$ cat src/rtl/keypad_pkg.sv
// Shared types and helpers for the matrix keypad scanner: FSM states, key-code math, counter sizing.
// Pure declarations; no logic, no latency.
package keypad_pkg;

  typedef enum logic [1:0] {S_IDLE, S_SCAN, S_HOLD, S_RELS} state_t;

  // Cycles a row change needs to reach the FSM through the input synchronizer.
  localparam int SYNC_LAT = 2;

  function automatic int code_w(input int rows, input int cols);
    return $clog2(rows * cols);
  endfunction

  function automatic int cnt_w(input int deb_cyc, input int rpt_dly);
    return $clog2(((deb_cyc > rpt_dly) ? deb_cyc : rpt_dly) + 1);
  endfunction

  function automatic int code_of(input int row, input int col, input int cols);
    return row * cols + col;
  endfunction

endpackage

$ cat src/rtl/keypad_debounce.sv
// Column synchronizer plus a stability counter for a caller-selected column condition.
// 2-cycle input latency; stable asserts once the condition has held DEB_CYC consecutive cycles; never stalls.
module keypad_debounce #(
  parameter int COLS    = 4,
  parameter int DEB_CYC = 250000,
  parameter int CW      = 18
) (
  input  logic            clk,
  input  logic            rst,
  input  logic [COLS-1:0] key_v,
  input  logic [COLS-1:0] col_mask,
  input  logic            want_low,
  output logic [COLS-1:0] cols,
  output logic            any_low,
  output logic            stable
);

  logic [COLS-1:0] sync1;
  logic [CW-1:0]   cnt;
  logic            cond;

  // Pins idle high, so the synchronizer resets to "nothing pressed".
  always_ff @(posedge clk or posedge rst) begin
    if (rst) begin
      sync1 <= '1;
      cols  <= '1;
    end else begin
      sync1 <= key_v;
      cols  <= sync1;
    end
  end

  assign any_low = |(~cols);

  // want_low: any masked column low; otherwise: every masked column high.
  // An empty mask with want_low set is never true, which parks the counter at zero.
  assign cond = want_low ? |(~cols & col_mask) : &(cols | ~col_mask);

  always_ff @(posedge clk or posedge rst) begin
    if (rst) begin
      cnt <= '0;
    end else if (!cond) begin
      cnt <= '0;
    end else if (cnt != CW'(DEB_CYC)) begin
      cnt <= cnt + CW'(1);
    end
  end

  assign stable = cond && (cnt == CW'(DEB_CYC));

endmodule

$ cat src/rtl/matrix_keypad_scanner.sv
// ROWSxCOLS keypad scanner: debounce, one-hot-low row scan, hold/release tracking, auto-repeat, key history.
// Press-to-key_valid is sync + DEB_CYC + per-row settle; outputs are registered pulses with no backpressure.
module matrix_keypad_scanner
  import keypad_pkg::*;
#(
  parameter int ROWS    = 4,
  parameter int COLS    = 4,
  parameter int DEB_CYC = 250000,
  parameter int SETTLE  = 8,
  parameter int RPT_DLY = 12500000,
  parameter int RPT_PER = 2500000,
  parameter int DIGITS  = 4
) (
  input  logic                                     clk,
  input  logic                                     rst,
  input  logic [COLS-1:0]                          key_v,
  output logic [ROWS-1:0]                          key_h,
  input  logic                                     rpt_en,
  input  logic                                     disp_clr,
  output logic                                     key_valid,
  output logic [code_w(ROWS, COLS)-1:0]            key_code,
  output logic                                     key_down,
  output logic                                     key_release,
  output logic [DIGITS*code_w(ROWS, COLS)-1:0]     disp_num
);

  localparam int CODE_W = code_w(ROWS, COLS);
  localparam int DW     = DIGITS * CODE_W;
  localparam int CW     = cnt_w(DEB_CYC, RPT_DLY);
  localparam int RW     = $clog2(ROWS);
  localparam int CCW    = $clog2(COLS);
  // A freshly driven row is only trustworthy once it has crossed the synchronizer and settled.
  localparam int SAMPLE_AT = SETTLE + SYNC_LAT - 1;

  state_t          state;
  logic [RW-1:0]   row;
  logic [CCW-1:0]  col_q;
  logic [CCW-1:0]  hit_col;
  logic [CW-1:0]   cnt;
  logic [CW-1:0]   rpt_tgt;
  logic            first;
  logic [COLS-1:0] cols;
  logic [COLS-1:0] mask;
  logic            want_low;
  logic            any_low;
  logic            stable;

  function automatic logic [ROWS-1:0] row_sel(input logic [RW-1:0] r);
    return ~(ROWS'(1) << r);
  endfunction

  keypad_debounce #(
    .COLS    (COLS),
    .DEB_CYC (DEB_CYC),
    .CW      (CW)
  ) u_deb (
    .clk      (clk),
    .rst      (rst),
    .key_v    (key_v),
    .col_mask (mask),
    .want_low (want_low),
    .cols     (cols),
    .any_low  (any_low),
    .stable   (stable)
  );

  // IDLE waits for any low column, HOLD waits for the latched column to go high.
  always_comb begin
    mask     = '0;
    want_low = 1'b1;
    case (state)
      S_IDLE: mask = '1;
      S_HOLD: begin
        mask     = COLS'(1) << col_q;
        want_low = 1'b0;
      end
      default: ;
    endcase
  end

  always_comb begin
    hit_col = '0;
    for (int c = COLS - 1; c >= 0; c--) begin
      if (!cols[c]) hit_col = CCW'(c);
    end
  end

  assign rpt_tgt = first ? CW'(RPT_DLY) : CW'(RPT_PER);

  always_ff @(posedge clk or posedge rst) begin
    if (rst) begin
      state       <= S_IDLE;
      row         <= '0;
      col_q       <= '0;
      cnt         <= '0;
      first       <= 1'b1;
      key_h       <= '0;
      key_valid   <= 1'b0;
      key_code    <= '0;
      key_down    <= 1'b0;
      key_release <= 1'b0;
    end else begin
      key_valid   <= 1'b0;
      key_release <= 1'b0;
      case (state)
        S_IDLE: begin
          key_h    <= '0;
          key_down <= 1'b0;
          if (stable) begin
            state <= S_SCAN;
            row   <= '0;
            cnt   <= '0;
            key_h <= row_sel('0);
          end
        end
        S_SCAN: begin
          if (cnt != CW'(SAMPLE_AT)) begin
            cnt <= cnt + CW'(1);
          end else begin
            cnt <= '0;
            if (any_low) begin
              state     <= S_HOLD;
              col_q     <= hit_col;
              key_code  <= CODE_W'(code_of(int'(row), int'(hit_col), COLS));
              key_valid <= 1'b1;
              key_down  <= 1'b1;
              first     <= 1'b1;
            end else if (row == RW'(ROWS - 1)) begin
              state <= S_IDLE;
              key_h <= '0;
            end else begin
              row   <= row + RW'(1);
              key_h <= row_sel(row + RW'(1));
            end
          end
        end
        S_HOLD: begin
          key_down <= 1'b1;
          if (stable) begin
            state       <= S_RELS;
            key_down    <= 1'b0;
            key_release <= 1'b1;
            cnt         <= '0;
          end else if (!rpt_en) begin
            cnt   <= '0;
            first <= 1'b1;
          end else if (cnt == rpt_tgt - CW'(1)) begin
            key_valid <= 1'b1;
            cnt       <= '0;
            first     <= 1'b0;
          end else begin
            cnt <= cnt + CW'(1);
          end
        end
        S_RELS: begin
          state    <= S_IDLE;
          key_down <= 1'b0;
          key_h    <= '0;
          cnt      <= '0;
        end
        default: begin
          state <= S_IDLE;
          key_h <= '0;
        end
      endcase
    end
  end

  // History shifts the cycle after each key_valid; a clear in that cycle wins.
  always_ff @(posedge clk or posedge rst) begin
    if (rst) begin
      disp_num <= '0;
    end else if (disp_clr) begin
      disp_num <= '0;
    end else if (key_valid) begin
      disp_num <= (disp_num << CODE_W) | DW'(key_code);
    end
  end

endmodule

$ cat config.mk
export PLATFORM = ihp-sg13g2
export DESIGN_NAME = matrix_keypad_scanner
export DESIGN_NICKNAME = d
export VERILOG_FILES = /design/src/rtl/keypad_pkg.sv /design/src/rtl/keypad_debounce.sv /design/src/rtl/matrix_keypad_scanner.sv
export SDC_FILE = /design/constraint.sdc
export NUM_CORES = 1
export LEC_CHECK = 0
export BUFFER_PORTS_ARGS = -buffer_cell sg13g2_buf_2
export CAP_MARGIN = 0
export CORE_UTILIZATION = 64
export CTS_BUF_LIST = sg13g2_buf_16
export DETAILED_ROUTE_END_ITERATION = 8
export PLACE_DENSITY = 0.9
export SYNTH_ARGS = -nofsm -noshare
export SYNTH_HDL_FRONTEND = slang
export SYNTH_SLANG_ARGS = --single-unit
$ cat constraint.sdc
create_clock -name clk -period 3.3 [get_ports clk]
set_clock_uncertainty 0.2 [all_clocks]
set_input_delay 0.165 -clock clk [delete_from_list [all_inputs] [get_ports clk]]
set_output_delay 0.165 -clock clk [all_outputs]
set_load 0.1 [all_outputs]
==> results.cfg, run 1 <==
[yosys]
ys_ff_latch = 88
yosysSeqAreaShare_pct = 52.1
syn_nets = 508
synthDominantCellAreaShare_pct = 52.1
synth_area_per_cell_sq_um = 16.5
synth-main-ff-cell = dfrbpq_1
syn_area_sq_mm = 0.00827
synth_warnings = 1
synth_common_cells = dfrbpq_1 (88), nand2_1 (52), nor2_1 (51)
netlist-cell-type-count = 33
syn_inst = 500
yosys.cell_count.top_type = dfrbpq_1
yosysTopAreaCell = dfrbpq_1
ys_top_cells_by_area = dfrbpq_1 (52%), nand2_1 (4.6%), nor2_1 (4.5%), o21ai_1 (3.3%), a21oi_1 (3.1%)

[power]
power_mw = 2.65
swShare_pct = 14.9
p_leak_nw = 258
p_sw_mw = 0.394
seq_power_share_pct = 56.4
clkPwrFrac_pct = 40.7
max-vdd-ir-drop_mv = 3.56
power.density_mw_per_mm2 = 279
p_int_mw = 2.26
p_comb_share_pct = 3.0

[run_status]
violations = hold timing, fanout limit
status = finished with violations

[detailed_routing]
drtIter0Drc = 452
drc = 0
wl_per_cell_um = 26.5
firstDrtPassIters = 4
totalWireLength_mm = 15.0
routed-via-count = 3910
final_antenna_net_count = 0
avgViaCountPerCell = 6.90

[floorplanning]
start_util_pct = 66.6
taps = 0
die-area_sq_mm = 0.0221
fp.dieW_um = 149
die_h_um = 149
ios = 35
core_sq_mm = 0.0124
std_cell_rows = 29

[finish]
multi_input_area_sq_mm = 0.00352
fin_nets = 569
num-fill-cells = 473
drive_gt1_share_pct = 10.2
diodes = 0
regArea_sq_mm = 0.00431
area_delta_synth_final_pct = 14.7

[global_route]
grt_start_max_net_pins = 17
grt_pass1_vias = 3916
grt_first_pass_wirelength_mm = 24.9
antenna_found_initial = 0
grt_usage_pct = 9.73
overflow = 0

[critical_path]
cp_num_buf_inv = 0
crit_chain = nor4_1 -> nand3_1 -> nor4_2 -> a221oi_1 -> nor3_2 -> nor4_1
slowest_delay_ns = 0.32
critPathMaxFanout = 8
slowest_stage = nor3_2
endpoint_kind = flip-flop
crit_type = reg -> reg
critPathArrivalTime_ns = 1.93
crit_top_cell = nor4_1
critPathLaunchType = flip-flop
required_ns = 3.17
path_delay_family = simple AND/OR/NAND/NOR gates

[sta]
hold_viol = 1
hold-worst-slack_ns = -0.00125
slew_headroom_pct = 79.4
setup_viol = 0
layout_worst_path_cycle_share_pct = 62.3
rsz0062_at_grt = no
finalMaxSlewViolations = 0
tightest_slew_ns = 0.515
drv_fanout = 1
max_freq_mhz = 487
min_period_ns = 2.05
tns_ns = 0

[worst_hold_path]
holdCritPathClass = reg -> reg

[cts]
cts_sinks = 88
cts_tree = done
clockRootBuffer = buf_16
htreeDepth = 4
cts_buffer_depth = 2
cts_buffers = 17
clock_latency_ns = 0.21
clk_pin_slew_ns = 0.03
postCtsSetupBuffers = 0

[placement]
gp_congestion = 0.496
hpwl_mm = 10.4
io_buffers = 34

[flow_run]
maxCapViolCount = 0
## registers in the layout, summed over array words and instances, names as in the netlist
register and count:
disp_num 16, cnt 24, u_deb.cols 4, u_deb.sync1 4, state 2, row 2
key_h 4, u_deb.cnt 24, key_release 1, key_down 1, key_code 4, first 1
key_valid 1
## layout by cell type (no fill, tap or decap), types with 3 or more instances in the layout
cell,count
nor4_1,14
a21oi_1,28
nand2_1,52
nand4_1,9
nand2b_1,20
nor2b_1,4
dfrbpq_1,88
and4_1,5
dlygate4sd3_1,8
buf_2,34
and3_1,10
nor3_1,18
nand3_1,18
buf_16,17
nor2_1,51
o21ai_1,30
a22oi_1,7
nor4_2,4
a21o_1,12
mux2_1,3
and2_1,14
xor2_1,16
or3_1,3
or4_1,6
a221oi_1,8
xnor2_1,11
inv_1,31
or2_1,3
buf_1,38
## final cells by class
class | instances | area share [%]
timing repair buffer | 80 | 7.54
sequential | 88 | 45.5
multi-input combinational | 351 | 37.1
inverter | 23 | 1.32
clock inverter | 8 | 0.459
clock buffer | 17 | 8.13
## what timing repair did
| action | CTS | global route |
|---|---|---|
| hold buffers | 8 | 0 |
| endpoints found under the hold margin | 10 | 0 |
| resized for setup | 0 | 0 |
## through the flow
stage / hold slack [ns] / cells / util (%) / worst slack [ns] / area [sq um]
after detailed placement: -0.0133 / 534 / 68.8 / 1.30 / 8540
after global placement: -0.0154 / 534 / 68.8 / 1.36 / 8540
after CTS: 0.00265 / 567 / 76.4 / 1.29 / 9480
after floorplan: -0.0164 / 500 / - / 1.21 / 8270
after global routing: 0.0107 / 567 / 76.4 / 1.05 / 9480
final: -0.00125 / 567 / 76.4 / 1.25 / 9480
## power by group through the flow
stage	Combinational [mW]	Sequential [mW]	Clock, mW
6_report	0.0784	1.49	1.08
5_1_grt	0.0895	1.50	1.13
4_1_cts	0.0778	1.49	1.09
3_5_place_dp	0.0708	1.50	0
3_3_place_gp	0.0695	1.50	0
2_1_floorplan	0.0589	1.50	0
## cell families after synthesis
group	after synthesis	synth area share, %
buffers and inverters	61	5.33
AO/OA/AOI/OAI	86	10.7
flip-flops	88	52.1
XOR/XNOR	27	4.74
multiplexers	4	1.12
AND/OR/NAND/NOR	234	26.0
## path summary, 6_finish.rpt
path,startpoint,slack [ns],endpoint,cells past startpoint
worst max-delay path,cnt[5],1.25,cnt[23],6
worst min-delay path,u_deb.sync1[2],-0.001,u_deb.cols[2],0
worst max register to register,cnt[5],1.25,cnt[23],6
worst min register to register,u_deb.sync1[2],-0.001,u_deb.cols[2],0
max in group asynchronous,rst,1.95,state[1],6
min in group asynchronous,rst,0.17,cnt[10],3
## layer usage
layer	routed length (um)	global-route usage [%]
Metal2	7350	25.2
Metal3	6610	14.5
Metal4	1060	0.521
Metal5	24	0
(Power assumes the default switching activity.)
==> inputs of run 2 (changes only) <==
--- a/config.mk
+++ b/config.mk
@@ -7,10 +7,10 @@
 export LEC_CHECK = 0
 export BUFFER_PORTS_ARGS = -buffer_cell sg13g2_buf_2
 export CAP_MARGIN = 0
-export CORE_UTILIZATION = 64
+export CORE_UTILIZATION = 60
 export CTS_BUF_LIST = sg13g2_buf_16
 export DETAILED_ROUTE_END_ITERATION = 8
-export PLACE_DENSITY = 0.9
+export PLACE_DENSITY = 0.85
 export SYNTH_ARGS = -nofsm -noshare
 export SYNTH_HDL_FRONTEND = slang
 export SYNTH_SLANG_ARGS = --single-unit
==> constraint.sdc (replaced) <==
create_clock -name clk -period 2 [get_ports clk]
set_clock_uncertainty 0.2 [all_clocks]
set_input_delay 0.1 -clock clk [delete_from_list [all_inputs] [get_ports clk]]
set_output_delay 0.1 -clock clk [all_outputs]
set_load 0.1 [all_outputs]
==> run 2 against run 1 <==
  * The flow finishes with violations (fanout limit)
  * Register-to-register slack worse by 1.2 ns
  * Sequential power up 66%
  * Die area up 5.1%
  * Fmax up 6.2%
  * Combinational power up 81%
  * Non-clock buffer count up 19
  * First-iteration DRC count down 4.2%
  * Sequential share of layout area down 1.0 points
  * Worst hold slack better by 0.094 ns
  * Critical endpoint is now cnt[8]
  * Global-route usage down 0.53 points
==> results.cfg, run 2 (synthesis results as in run 1) <==
[sta]
layout_worst_path_cycle_share_pct = 96.7
tightest_slew_ns = 0.361
hold-worst-slack_ns = 0.0924
max_freq_mhz = 517
tns_ns = 0
finalMaxSlewViolations = 0
min_period_ns = 1.93
drv_fanout = 1
slew_headroom_pct = 85.6
setup_viol = 0
hold_viol = 0

[detailed_routing]
wl_metal3_mm = 6.05
final_antenna_net_count = 0
wirelength_metal2_mm = 8.21
firstDrtPassIters = 4
drc = 0
routed-via-count = 3974
avgViaCountPerCell = 6.78
wl_per_cell_um = 25.9
totalWireLength_mm = 15.2
drtIter0Drc = 433
routed-wl-metal4_um = 882

[cts]
clk_pin_slew_ns = 0.02
clock_latency_ns = 0.22
cts_buffers = 17
cts_tree = done
cts_sinks = 88
htreeDepth = 4
clockRootBuffer = buf_16
cts_buffer_depth = 2

[critical_path]
endpoint_kind = flip-flop
required_ns = 1.89
crit_type = reg -> reg
critPathLaunchType = flip-flop
critPathMaxFanout = 8
rr_worst_depth = 10
critPathArrivalTime_ns = 1.83

[floorplanning]
std_cell_rows = 30
taps = 0
fp.dieW_um = 152
ios = 35
die-area_sq_mm = 0.0232
die_h_um = 152
start_util_pct = 62.3
core_sq_mm = 0.0133

[placement]
gp_congestion = 0.490
hpwl_mm = 10.3
io_buffers = 34
dp_cells = 543
place_area_sq_mm = 0.00862

[worst_hold_path]
holdCritPathClass = reg -> reg
hold_depth = 2

[run_status]
status = finished with violations
violations = fanout limit

[finish]
multi_input_area_sq_mm = 0.00353
area_delta_synth_final_pct = 17.2
fin_cells = 586
final_core_util_pct = 73.0
final_common_cell = dfrbpq_1
diodes = 0
drive_gt1_share_pct = 11.1
regArea_sq_mm = 0.00431
design_area_sq_mm = 0.00970
reg_top3 = cnt x24, u_deb.cnt x24, disp_num x16
mostFrequentLayoutCells = dfrbpq_1 (88), nand2_1 (52), nor2_1 (51)
num-fill-cells = 551
fin_nets = 588

[global_route]
overflow = 0
antenna_found_initial = 0
grt_usage_pct = 9.20
grt_pass1_vias = 3927
grt_first_pass_wirelength_mm = 25.3
grt_start_max_net_pins = 17

[power]
max-vdd-ir-drop_mv = 8.98
p_leak_nw = 295
power.density_mw_per_mm2 = 454

[flow_run]
maxCapViolCount = 0
[run 2: critical path, cell delays in order (launching register included)]
cell and delay [ns]:
dfrbpq_1 0.23, nor4_2 0.17, nand4_1 0.23, nor4_2 0.15, buf_2 0.15, buf_1 0.10
a21oi_2 0.07, buf_1 0.16, buf_1 0.16, nor2_1 0.12, nor4_1 0.06
[run 2: final timing paths]
check / startpoint / endpoint / slack (ns)
worst max-delay path: u_deb.cnt[0] / cnt[8] / 0.07
worst min-delay path: key_code[3] / key_code[3] / 0.09
worst max register to register: u_deb.cnt[0] / cnt[8] / 0.07
worst min register to register: key_code[3] / key_code[3] / 0.09
max in group asynchronous: rst / disp_num[2] / 0.68
min in group asynchronous: rst / cnt[14] / 0.32
[run 2: timing repair]
item / in CTS / in global routing
setup endpoints to repair: 0 / 20
hold buffers: 11 / 0
hold endpoints to repair: 21 / 0
gates resized for setup: 0 / 1
setup buffers: 0 / 7
[run 2: area by class of cell]
cell class              instances  share of cell area, %
inverters                      23                   1.31
clock inverters                 8                  0.449
multi-input cells             351                   36.4
repair buffers                 99                   9.47
clock buffers                  17                   7.95
flip-flops and latches         88                   44.5
[run 2: metrics by stage]
| step | power, mW | setup slack [ns] |
|---|---|---|
| global placement | 2.59 | 0.182 |
| finish | 4.41 | 0.0662 |
| detailed placement | 2.60 | 0.0496 |
| global route | 4.51 | -0.00972 |
| floorplan | 2.57 | 0.0135 |
| CTS | 4.40 | 0.0369 |
[run 2: per-layer routing]
layer,vias up,share of wire (%),GRT usage [%]
Metal5,-,0.13,0
Metal4,2,5.8,0.353
Metal3,166,40,12.7
Metal2,1851,54,25.4
Metal1,1955,-,-
[run 2: power breakdown]
group          switching, mW  internal, mW  total, mW
combinational         0.0764        0.0652      0.142
sequential            0.0435          2.42       2.47
clock                  0.560          1.24       1.80
total                  0.680          3.73       4.41
==> inputs of run 3 (changes only) <==
--- a/config.mk
+++ b/config.mk
@@ -8,7 +8,7 @@
 export BUFFER_PORTS_ARGS = -buffer_cell sg13g2_buf_2
 export CAP_MARGIN = 0
 export CORE_UTILIZATION = 60
-export CTS_BUF_LIST = sg13g2_buf_16
+export CTS_CLUSTER_SIZE = 5
 export DETAILED_ROUTE_END_ITERATION = 8
 export PLACE_DENSITY = 0.85
 export SYNTH_ARGS = -nofsm -noshare
==> constraint.sdc (replaced) <==
create_clock -name clk -period 2.1 [get_ports clk]
set_clock_uncertainty 0.2 [all_clocks]
set_input_delay 0.105 -clock clk [delete_from_list [all_inputs] [get_ports clk]]
set_output_delay 0.105 -clock clk [all_outputs]
set_load 0.1 [all_outputs]
==> run 3 against run 2 <==
  * The flow finishes with violations (hold timing, fanout limit)
  * First-iteration DRC count down 29%
  * Via count about the same
  * Core utilization down 3.7 points
  * Worst hold slack worse by 0.096 ns
  * Total power down 21%
  * Wire length down 2.8%
  * Global-route usage down 0.45 points
  * Flip-flop and latch count unchanged
  * Non-clock buffer count down 7
  * Die area unchanged
  * Combinational power down 8%
  * Critical endpoint is now cnt[20]
  * Largest cell class unchanged
  * Highest routed layer unchanged
==> results.cfg, run 3 (synthesis results as in run 1) <==
[run_status]
status = finished with violations
violations = hold timing, fanout limit

[global_route]
grt_start_max_net_pins = 17
antenna_found_initial = 0
grt_pass1_vias = 3717
overflow = 0
grt_first_pass_wirelength_mm = 23.8
grt_usage_pct = 8.75

[worst_hold_path]
min_to = u_deb.cols[3]
hold_depth = 0
holdCritPathClass = reg -> reg
hp-start = u_deb.sync1[3]

[floorplanning]
start_util_pct = 62.3
die-area_sq_mm = 0.0232
std_cell_rows = 30
taps = 0
core_sq_mm = 0.0133
ios = 35
fp.dieW_um = 152
die_h_um = 152

[critical_path]
rr_worst_depth = 6
r2r-end = cnt[20]
endpoint_kind = flip-flop
reg2reg_slack_ns = 0.13
r2r-start = key_code[0]
crit_chain = mux4_1 -> and2_1 -> nor3_1 -> a221oi_1 -> nor3_2 -> nor4_1
critPathArrivalTime_ns = 1.97
critPathMaxFanout = 8
critPathLaunchType = flip-flop
slowest_delay_ns = 0.31
required_ns = 2.10
slowest_stage = nor3_1
crit_type = reg -> reg

[placement]
place_ws_ns = 0.202
gp_congestion = 0.483
hpwl_mm = 10.4
io_buffers = 34

[sta]
setup_viol = 0
min_period_ns = 1.97
layout_worst_path_cycle_share_pct = 94.0
setup_ws_ns = 0.125
hold_viol = 1
rsz0062_at_grt = no
hold-worst-slack_ns = -0.00384
slew_headroom_pct = 85.6
tns_ns = 0
finalMaxSlewViolations = 0
tightest_slew_ns = 0.361
drv_fanout = 1
max_freq_mhz = 506

[detailed_routing]
routed-via-count = 3973
avgViaCountPerCell = 6.86
totalWireLength_mm = 14.7
drc = 0
wl_per_cell_um = 25.4
final_antenna_net_count = 0
firstDrtPassIters = 4
drtIter0Drc = 307

[finish]
diodes = 0
mostFrequentLayoutCells = dfrbpq_1 (88), nand2_1 (52), nor2_1 (51)
num-fill-cells = 581
reg_top3 = cnt x24, u_deb.cnt x24, disp_num x16
area_delta_synth_final_pct = 11.3
drive_gt1_share_pct = 10.7
fin_nets = 581
final_common_cell = dfrbpq_1

[cts]
cts_resized = 0
htreeDepth = 4
clock_latency_ns = 0.33
cts_buffer_depth = 2
clk_pin_slew_ns = 0.04
clockRootBuffer = buf_4
cts_tree = done
cts_buffers = 17
cts_sinks = 88

[power]
max-vdd-ir-drop_mv = 5.36
p_leak_nw = 314
power.density_mw_per_mm2 = 380

[flow_run]
maxCapViolCount = 0
## run 3: cell types whose count changed in the layout (fill, tap and decap cells not counted), sizes merged
cell	change
buf	-4
dlygate4sd3	-3
## run 3: area by class of cell
cell class                      count  area [sq um]  share of cell area [%]
Clock buffer                       17           392                    4.26
Clock inverter                      8          43.5                   0.473
Inverter                           23           125                    1.36
Multi-Input combinational cell    351          3520                    38.2
Sequential cell                    88          4310                    46.8
Timing Repair Buffer               92           815                    8.85
## run 3: repair_timing
action	CTS	global route
endpoints found under the hold margin	28	0
endpoints found under the setup margin	0	18
hold buffers	8	0
setup buffers	0	7
## run 3: through the flow
stage	std cells	hold WS [ns]	power [mW]	utilization (%)	instance area, sq um
after CTS	572	0.000895	3.51	68.9	9150
after global routing	579	0.00126	3.60	69.3	9200
after detailed placement	539	-0.0158	2.48	64.6	8580
after floorplan	500	-0.0442	2.45	-	8270
after global placement	539	-0.0164	2.47	64.6	8580
final	579	-0.00384	3.49	69.3	9200
## run 3: how the worst max path moves through the flow
| stage | startpoint | endpoint | slack, ns | cells past startpoint |
|---|---|---|---|---|
| after global routing | key_code[0] | cnt[20] | 0.004 | 6 |
| after detailed placement | u_deb.cnt[0] | cnt[1] | 0.20 | 7 |
| after floorplan | rst | cnt[0] | 0.07 | 1 |
| after global placement | u_deb.cnt[8] | cnt[21] | 0.28 | 7 |
| after CTS | u_deb.cnt[0] | cnt[21] | 0.11 | 7 |
| final | key_code[0] | cnt[20] | 0.13 | 6 |
## run 3: critical path: cells and delay by family, from the launching register on
kind / cells / cell delay, ns
flops: 1 / 0.24
compound gates: 1 / 0.28
simple gates: 4 / 0.83
mux: 1 / 0.29
## run 3: report_power, final
part           switching (mW)  internal (mW)
registers              0.0417           2.30
clock network           0.434          0.586
logic                  0.0715         0.0592
total                   0.547           2.95
## run 3: layer usage
layer | track usage [%] | wire (um) | vias to the layer above
Metal5 | 0 | 34 | -
Metal4 | 0.765 | 1100 | 5
Metal3 | 12.6 | 6020 | 200
Metal2 | 23.1 | 7580 | 1835
Metal1 | - | - | 1933
